===== src/rtl/hazard_scoreboard.sv =====
// hazard_scoreboard: RAW interlock for the scalar/vector pipeline.
// Per-register 2-bit pending-writer counters for both banks drive
// combinational stall/bubble outputs; a small FSM sequences the one-cycle
// IF/ID flush after a taken branch issues. Saturating stall/flush counters.
module hazard_scoreboard #(
  parameter int CNT_W = 32
) (
  input  logic             clk,
  input  logic             rst,
  input  logic             id_valid,
  input  logic [4:0]       id_rn,
  input  logic [4:0]       id_rm,
  input  logic             id_use_rn,
  input  logic             id_use_rm,
  input  logic [4:0]       id_vn,
  input  logic [4:0]       id_vm,
  input  logic             id_use_vn,
  input  logic             id_use_vm,
  input  logic [4:0]       id_rd,
  input  logic [4:0]       id_vd,
  input  logic             id_wr_s,
  input  logic             id_wr_v,
  input  logic             id_br_taken,
  input  logic             wb_we,
  input  logic [4:0]       wb_rd,
  input  logic [4:0]       wb_vd,
  input  logic             wb_wr_s,
  input  logic             wb_wr_v,
  output logic             stall_if,
  output logic             stall_id,
  output logic             bubble_ex,
  output logic             flush_id,
  output logic             issue,
  output logic [31:0]      busy_s,
  output logic [31:0]      busy_v,
  output logic [CNT_W-1:0] stall_cycles,
  output logic [CNT_W-1:0] flush_cycles
);

  typedef enum logic [1:0] {
    RUN   = 2'd0,
    STALL = 2'd1,
    FLUSH = 2'd2
  } state_t;

  state_t state_q, state_d;

  logic             hazard;
  logic             flush_active;
  logic             inc_s_en, inc_v_en, dec_s_en, dec_v_en;
  logic [CNT_W-1:0] stall_cycles_q, stall_cycles_d;
  logic [CNT_W-1:0] flush_cycles_q, flush_cycles_d;

  // Next value of one pending-writer counter: simultaneous inc/dec cancel,
  // increment saturates at 3, decrement of an empty counter stays at 0.
  function automatic logic [1:0] next_cnt(input logic [1:0] cnt,
                                          input logic       inc,
                                          input logic       dec);
    logic [1:0] res;
    res = cnt;
    if (inc && !dec) begin
      res = (cnt == 2'd3) ? 2'd3 : cnt + 2'd1;
    end else if (dec && !inc) begin
      res = (cnt == 2'd0) ? 2'd0 : cnt - 2'd1;
    end
    return res;
  endfunction

  assign inc_s_en = issue & id_wr_s;
  assign inc_v_en = issue & id_wr_v;
  assign dec_s_en = wb_we & wb_wr_s;
  assign dec_v_en = wb_we & wb_wr_v;

  genvar gi;
  generate
    for (gi = 0; gi < 32; gi++) begin : g_reg
      logic [1:0] cnt_s_q, cnt_s_d;
      logic [1:0] cnt_v_q, cnt_v_d;

      // Per-register counter next-state for both banks.
      always_comb begin
        cnt_s_d = next_cnt(cnt_s_q,
                           inc_s_en && (id_rd == 5'(gi)),
                           dec_s_en && (wb_rd == 5'(gi)));
        cnt_v_d = next_cnt(cnt_v_q,
                           inc_v_en && (id_vd == 5'(gi)),
                           dec_v_en && (wb_vd == 5'(gi)));
      end

      // Counter registers; reset discards every in-flight writer.
      always_ff @(posedge clk) begin
        if (rst) begin
          cnt_s_q <= 2'd0;
          cnt_v_q <= 2'd0;
        end else begin
          cnt_s_q <= cnt_s_d;
          cnt_v_q <= cnt_v_d;
        end
      end

      assign busy_s[gi] = (cnt_s_q != 2'd0);
      assign busy_v[gi] = (cnt_v_q != 2'd0);
    end
  endgenerate

  // Source-versus-pending-write check; WB writes are not bypassed, so a
  // register stays busy until its counter actually drops.
  always_comb begin
    hazard = id_valid & ((id_use_rn & busy_s[id_rn]) |
                         (id_use_rm & busy_s[id_rm]) |
                         (id_use_vn & busy_v[id_vn]) |
                         (id_use_vm & busy_v[id_vm]));
  end

  // Interlock FSM: stall outputs follow the hazard combinationally; the
  // flush cycle discards the wrong-path instruction in ID and overrides stall.
  always_comb begin
    state_d      = RUN;
    stall_if     = 1'b0;
    stall_id     = 1'b0;
    bubble_ex    = 1'b0;
    flush_id     = 1'b0;
    flush_active = (state_q == FLUSH);
    issue        = id_valid & ~hazard & ~flush_active;

    case (state_q)
      FLUSH: begin
        flush_id = 1'b1;
      end
      default: begin
        stall_if  = hazard;
        stall_id  = hazard;
        bubble_ex = hazard;
      end
    endcase

    if (issue && id_br_taken) begin
      state_d = FLUSH;
    end else if (hazard && !flush_active) begin
      state_d = STALL;
    end else begin
      state_d = RUN;
    end
  end

  // Saturating performance counter next values.
  always_comb begin
    stall_cycles_d = stall_cycles_q;
    flush_cycles_d = flush_cycles_q;
    if (stall_id && !(&stall_cycles_q)) begin
      stall_cycles_d = stall_cycles_q + 1'b1;
    end
    if (flush_id && !(&flush_cycles_q)) begin
      flush_cycles_d = flush_cycles_q + 1'b1;
    end
  end

  // FSM state and performance counter registers.
  always_ff @(posedge clk) begin
    if (rst) begin
      state_q        <= RUN;
      stall_cycles_q <= '0;
      flush_cycles_q <= '0;
    end else begin
      state_q        <= state_d;
      stall_cycles_q <= stall_cycles_d;
      flush_cycles_q <= flush_cycles_d;
    end
  end

  assign stall_cycles = stall_cycles_q;
  assign flush_cycles = flush_cycles_q;

endmodule


===== config.mk =====
export PLATFORM = ihp-sg13g2
export DESIGN_NAME = hazard_scoreboard
export DESIGN_NICKNAME = d
export VERILOG_FILES = /design/src/rtl/hazard_scoreboard.sv
export SDC_FILE = /design/constraint.sdc
export NUM_CORES = 1
export LEC_CHECK = 0
export BUFFER_PORTS_ARGS = -buffer_cell sg13g2_buf_2
export CORE_ASPECT_RATIO = 1.2
export CORE_UTILIZATION = 60
export DETAILED_ROUTE_END_ITERATION = 7
export GPL_TIMING_DRIVEN = 0
export PLACE_DENSITY_LB_ADDON = 0.15
export SLEW_MARGIN = 10
export SYNTH_ARGS = -nofsm -noshare
export SYNTH_HDL_FRONTEND = slang
export SYNTH_SLANG_ARGS = --single-unit

===== constraint.sdc =====
create_clock -name clk -period 2.7 [get_ports clk]
set_input_delay 0.405 -clock clk [delete_from_list [all_inputs] [get_ports clk]]
set_output_delay 0.405 -clock clk [all_outputs]
set_load 0.02 [all_outputs]

Yosys cells after proc, flatten, opt, wreduce, memory -nomap -nowiden:

Index checks and enable logic that the tools add are counted.

* $add $sub $neg: 130
* $lt $le $gt $ge: 4
* eq/ne operators: 189
* muxes and demuxes: 268
* bitwise gates (word level): 16
* reductions and logical operators: 590

Operators with widths (count)
* $mux W2: 257
* $eq A5 B5 Y1 const B: 64
* $logic_and A1 B1 Y1: 260
* $reduce_bool A2 Y1: 128
* $eq A5 B4 Y1 const B: 32
* $logic_not A1 Y1: 131
* $eq A2 B2 Y1 const B: 65
* $add A2 B1 Y2 const B: 64
* $logic_not A2 Y1: 64
* $sub A2 B1 Y2 const B: 64
* $eq A5 B3 Y1 const B: 16
* $add A32 B1 Y32 const B: 2
* $reduce_and A32 Y1: 2
* $eq A5 B2 Y1 const B: 8
* $lt A5 B6 Y1 const B: 4
* $bmux W1 S5: 4
* $eq A5 B1 Y1 const B: 4
* $logic_not A5 Y1: 4
* $and A1 B1 Y1: 11
* $mux W1: 7
* $or A1 B1 Y1: 3
* $not A1 Y1: 2
* $reduce_or A2 Y1: 1

* register bits after elaboration: 194
* output and inout port bits: 133
* logic and storage cells: 1265

Depth between registers and ports, before layout:

* depth after elaboration: 17
* depth in mapped cells: 16

Worst setup path before layout:

OpenSTA, ideal clock, no wires.

* path type: input to output
* start point: input port id_rm[0]
* end point: output port issue
* arrival: 1914 ps
* data required time: 2295 ps
* path slack: 381 ps
* stages on the path: 13
* buffers on the path: 6
* path through: buf_2 inv_2 mux4_1 mux4_1 nand3b_1 nand4_1 buf_4 or4_1 buf_4 buf_16 buf_4 buf_4 nor2_1

* cells in the longest elaborated chain, start to end: 10

RTL lines
* start, declared: line 12 `input logic [4:0] id_rm,`
* $bmux W1 S5: line 110 `(id_use_rm & busy_s[id_rm]) |`
* $mux W1 (implied by the code): line 110
* $and A1 B1 Y1: line 110
* $or A1 B1 Y1: line 109 `hazard = id_valid & ((id_use_rn & busy_s[id_rn]) |`
* $or A1 B1 Y1: line 110
* $or A1 B1 Y1: line 111 `(id_use_vn & busy_v[id_vn]) |`
* $and A1 B1 Y1: line 109
* $not A1 Y1: line 124 `issue = id_valid & ~hazard & ~flush_active;`
* $and A1 B1 Y1 (2 in a row): line 124
* end, declared: line 33 `output logic issue,`

Every way passes these cells. The select of a mux whose other input is x is not followed.

Final worst setup path:

* start point: register g_reg[28].cnt_s_q[0]
* end point: output port issue

* cells in the longest elaborated chain, start to end: 11
* elaborated cells between the ends (all ways): 14
* classes of those cells: 4 x mux; 9 x bitwise; 1 x reduce/logical

RTL lines
* start, declared: line 77 `logic [1:0] cnt_s_q, cnt_s_d;`
* start signal, assigned: line 96 `cnt_s_q <= cnt_s_d;`
* $reduce_bool A2 Y1 *: line 101 `assign busy_s[gi] = (cnt_s_q != 2'd0);`
* $bmux W1 S5, on equally long branches: line 109, 110
* $mux W1, on equally long branches: line 109, 110
* $and A1 B1 Y1, on equally long branches: line 109, 110
* $or A1 B1 Y1 *: line 109
* $or A1 B1 Y1 *: line 110
* $or A1 B1 Y1 *: line 111
* $and A1 B1 Y1 *: line 109
* $not A1 Y1 *: line 124
* $and A1 B1 Y1 * (2 in a row): line 124

Every way passes the cells marked *; elsewhere a longest branch is shown, timed or not. The select of a mux whose other input is x is not followed.

==> impl_metrics.tcl <==
set metrics [dict create \
    grt_first_pass_wirelength_um 129000 \
    num_vias 18200 \
    globalRouteOverflowTotal 0 \
    drc 0 \
    tightest_slew_ns 0.519 \
    stdcell_count 2701 \
    dp_cells 2628 \
    dr.first_iter.drc_count 2073 \
    maxSlewHeadroom_pct 79.3 \
    syn_area_um2 29400 \
    die-area_um2 65800 \
    die_x_um 237 \
    finalPower_uw 7400 \
    leakagePower_uw 1.02 \
    design_area_um2 34800 \
    antenna_cells 0 \
    period_needed_ns 2.80 \
    clock-sinks 194 \
    setup.worst_path.class "flop to primary output" \
    synth_flop_cell "dfrbpq_1" \
    clock_latency_ns 0.39 \
    min_path_type "input port to flop" \
    clkPwrFrac_pct 37.1 \
    grt_max_degree 17 \
    cts.path.max_buffers 3 \
    antenna_found_initial 0 \
    crit_arrival_ns 2.39 \
    synth_top_cell_by_area "dfrbpq_1" \
    seqPwrFrac_pct 52.8 \
    ctsHtreeMaxLevel 5 \
    gp_congestion 0.562 \
    dieHeight_um 277 \
    fin_skew_ns 0.0125 \
    outcome "finished, violations left" \
    seq_area_frac_synth_pct 32.3 \
    cap_violations 0 \
    wl_per_cell_um 32.8 \
    start_kind "flop" \
    internal_power_uw 5930 \
    wl_metal2_um 39000 \
    grt_pass1_vias 16900 \
    via_per_inst 6.73 \
    setup_slack_ns -0.0961 \
    cts-buffers-inserted 49 \
    synth.avg_cell_area_um2 13.4 \
    grt_use_total_pct 17.4 \
    postCtsHoldBufs 0 \
    yosysWarningCount 1 \
    critPathMaxFanout 6 \
    pin_count 186 \
    wl_um 88700 \
    rsz0062_at_grt "yes" \
    cts_tree "done" \
    route.metal3.wl_um 36500 \
    final_layout_size_suffix_gt1_share_pct 16.7 \
    cts_root_buffer "buf_8" \
    synth_top_area_share_pct 32.3 \
    min_period_over_period_pct 104 \
    yosysMostFrequentCell "nor2_1" \
    final_nets 2754 \
    max_clock_freq_mhz 358 \
    slew_violations 0 \
    dpl.hpwl_um 70400 \
    start_util_pct 61.2 \
    worst_ep_required_time_ns 2.30 \
    core-area_um2 48000 \
    p_sw_uw 1470 \
    wl_metal4_um 12300 \
    drv_fanout 1 \
    first_pass_iters 5 \
    placed_cell_area_um2 32900 \
    powerDensity_nw_per_um2 213 \
    p_comb_share_pct 10.1 \
    syn_inst 2187 \
    hold_violations 0 \
    setup_viol_count_final 3 \
    reg2reg_depth 17 \
    rows 63 \
    yosys-top-cells-count "205 x nor2_1, 198 x nand2_1, 194 x dfrbpq_1" \
    synthTopCellsByArea "dfrbpq_1 32%, o21ai_1 5.4%, nor2_1 5.1%, nand2_1 4.9%, buf_1 4.3%" \
    vdd_drop_max_mv 4.97 \
    synth_seq_cells 194 \
    p_sw_share_pct 19.9 \
    area_delta_synth_final_pct 18.4 \
    violations "max-fanout violations, negative setup slack" \
    clk_pin_slew_ns 0.03 \
    ys_types 39 \
    portBuffers 153 \
    n_tap_cell 0 \
    antenna_left 0 \
    holdPathStages 2 \
    end_kind "primary output" \
]
[metal layers]
layer   track usage, %  up-vias  part of all wire, %
Metal4            4.35       86                   14
Metal3            25.9     1344                   41
Metal5           0.395        -                 0.91
Metal2            40.5     8258                   44
Metal1               -     8483                    -
[layout make-up]
cell class / count / area (µm²)
Clock buffer: 49 / 1500
Multi-Input combinational cell: 1552 / 16200
Timing Repair Buffer: 333 / 2940
Buffer: 285 / 2640
Sequential cell: 194 / 9560
Tie cell: 194 / 1410
Fill cell: 2322 / 13200
Inverter: 92 / 523
Clock inverter: 2 / 10.9
[cell families (layout without fill, tap and decap cells)]
family | Yosys count | count (layout) | share of synthesized area [%]
compound gates | 338 | 338 | 11.0
xor+xnor | 40 | 40 | 1.98
buf+inv | 440 | 761 | 12.9
flops | 194 | 194 | 32.3
mux | 89 | 89 | 7.46
other cells | 1 | 194 | 0.0247
simple gates | 1085 | 1085 | 34.3
[power by group through the flow]
stage / Clock [µW] / Sequential [µW] / Combinational (µW)
2_1_floorplan: 0 / 3940 / 391
3_3_place_gp: 0 / 3940 / 596
3_5_place_dp: 0 / 3940 / 668
4_1_cts: 2730 / 3910 / 718
5_1_grt: 2840 / 3910 / 783
6_report: 2740 / 3910 / 747
[layout by cell type (no fill, tap or decap), types with 10 or more instances in the layout]
cell type,synthesis,final
nor2_1,205,189
mux2_1,60,60
xor2_1,21,21
or2_1,82,72
nor2_2,10,26
inv_1,89,86
dfrbpq_2,0,32
dfrbpq_1,194,162
and4_1,38,38
nand2b_1,23,23
xnor2_1,19,19
nand3b_1,37,37
a22oi_1,29,29
a221oi_1,10,10
buf_2,107,256
and3_1,14,14
mux4_1,29,29
nand4_1,115,115
and2_1,60,60
a21oi_1,107,107
buf_4,58,40
nor4_1,54,51
nor2b_1,39,39
or4_1,21,21
nand2_1,198,198
buf_8,6,47
tiehi,1,194
buf_16,1,19
nand3_1,101,101
a21o_1,16,16
or2_2,0,10
buf_1,176,305
or3_1,26,26
nor3_1,54,53
o21ai_1,176,176
[flip-flops by register name (all words and copies together), names as in the netlist]
signal,flops
state_q,2
flush_cycles,32
stall_cycles,32
g.cnt_s_q,64
g.cnt_v_q,64
[worst paths after layout]
kind / startpoint / end / slack, ns
setup / recovery: g_reg[28].cnt_s_q[0]$_SDFFE_PP0P_ / issue / -0.1
hold / removal: id_br_taken / state_q[1]$_SDFF_PP0_ / 0.17
setup reg to reg: g_reg[17].cnt_v_q[0]$_SDFFE_PP0P_ / stall_cycles[18]$_SDFFE_PP0P_ / 0.05
hold reg to reg: stall_cycles[31]$_SDFFE_PP0P_ / stall_cycles[31]$_SDFFE_PP0P_ / 0.32
[metrics by stage]
step                      util (%)  TNS, ns  hold slack, ns  setup slack, ns
after detailed placement      68.5   -63.06           0.304           -0.993
after global routing          72.5    -1.15           0.134           -0.212
after floorplan                  -        0           0.292            0.381
final                         72.5   -0.202           0.170          -0.0961
after CTS                     72.4   -0.684           0.143           -0.244
after global placement        67.0   -0.368           0.298           -0.261
[what timing repair did]
| item | in CTS | in global routing |
|---|---|---|
| setup buffers | 87 | 11 |
| endpoints found under the setup margin | 116 | 112 |
| gates resized for setup | 104 | 37 |
| pin swaps | 41 | 17 |
[worst max-delay path, stage by stage (launching register included)]
cell	delay [ns]
dfrbpq_2	0.20
or2_1	0.12
buf_4	0.09
mux4_1	0.21
mux2_1	0.14
o21ai_1	0.13
nand4_1	0.23
buf_4	0.14
or4_1	0.24
buf_8	0.12
buf_16	0.07
buf_16	0.07
buf_16	0.07
nor2_2	0.08
buf_8	0.10
No activity file was read; power rests on OpenSTA's default activity.
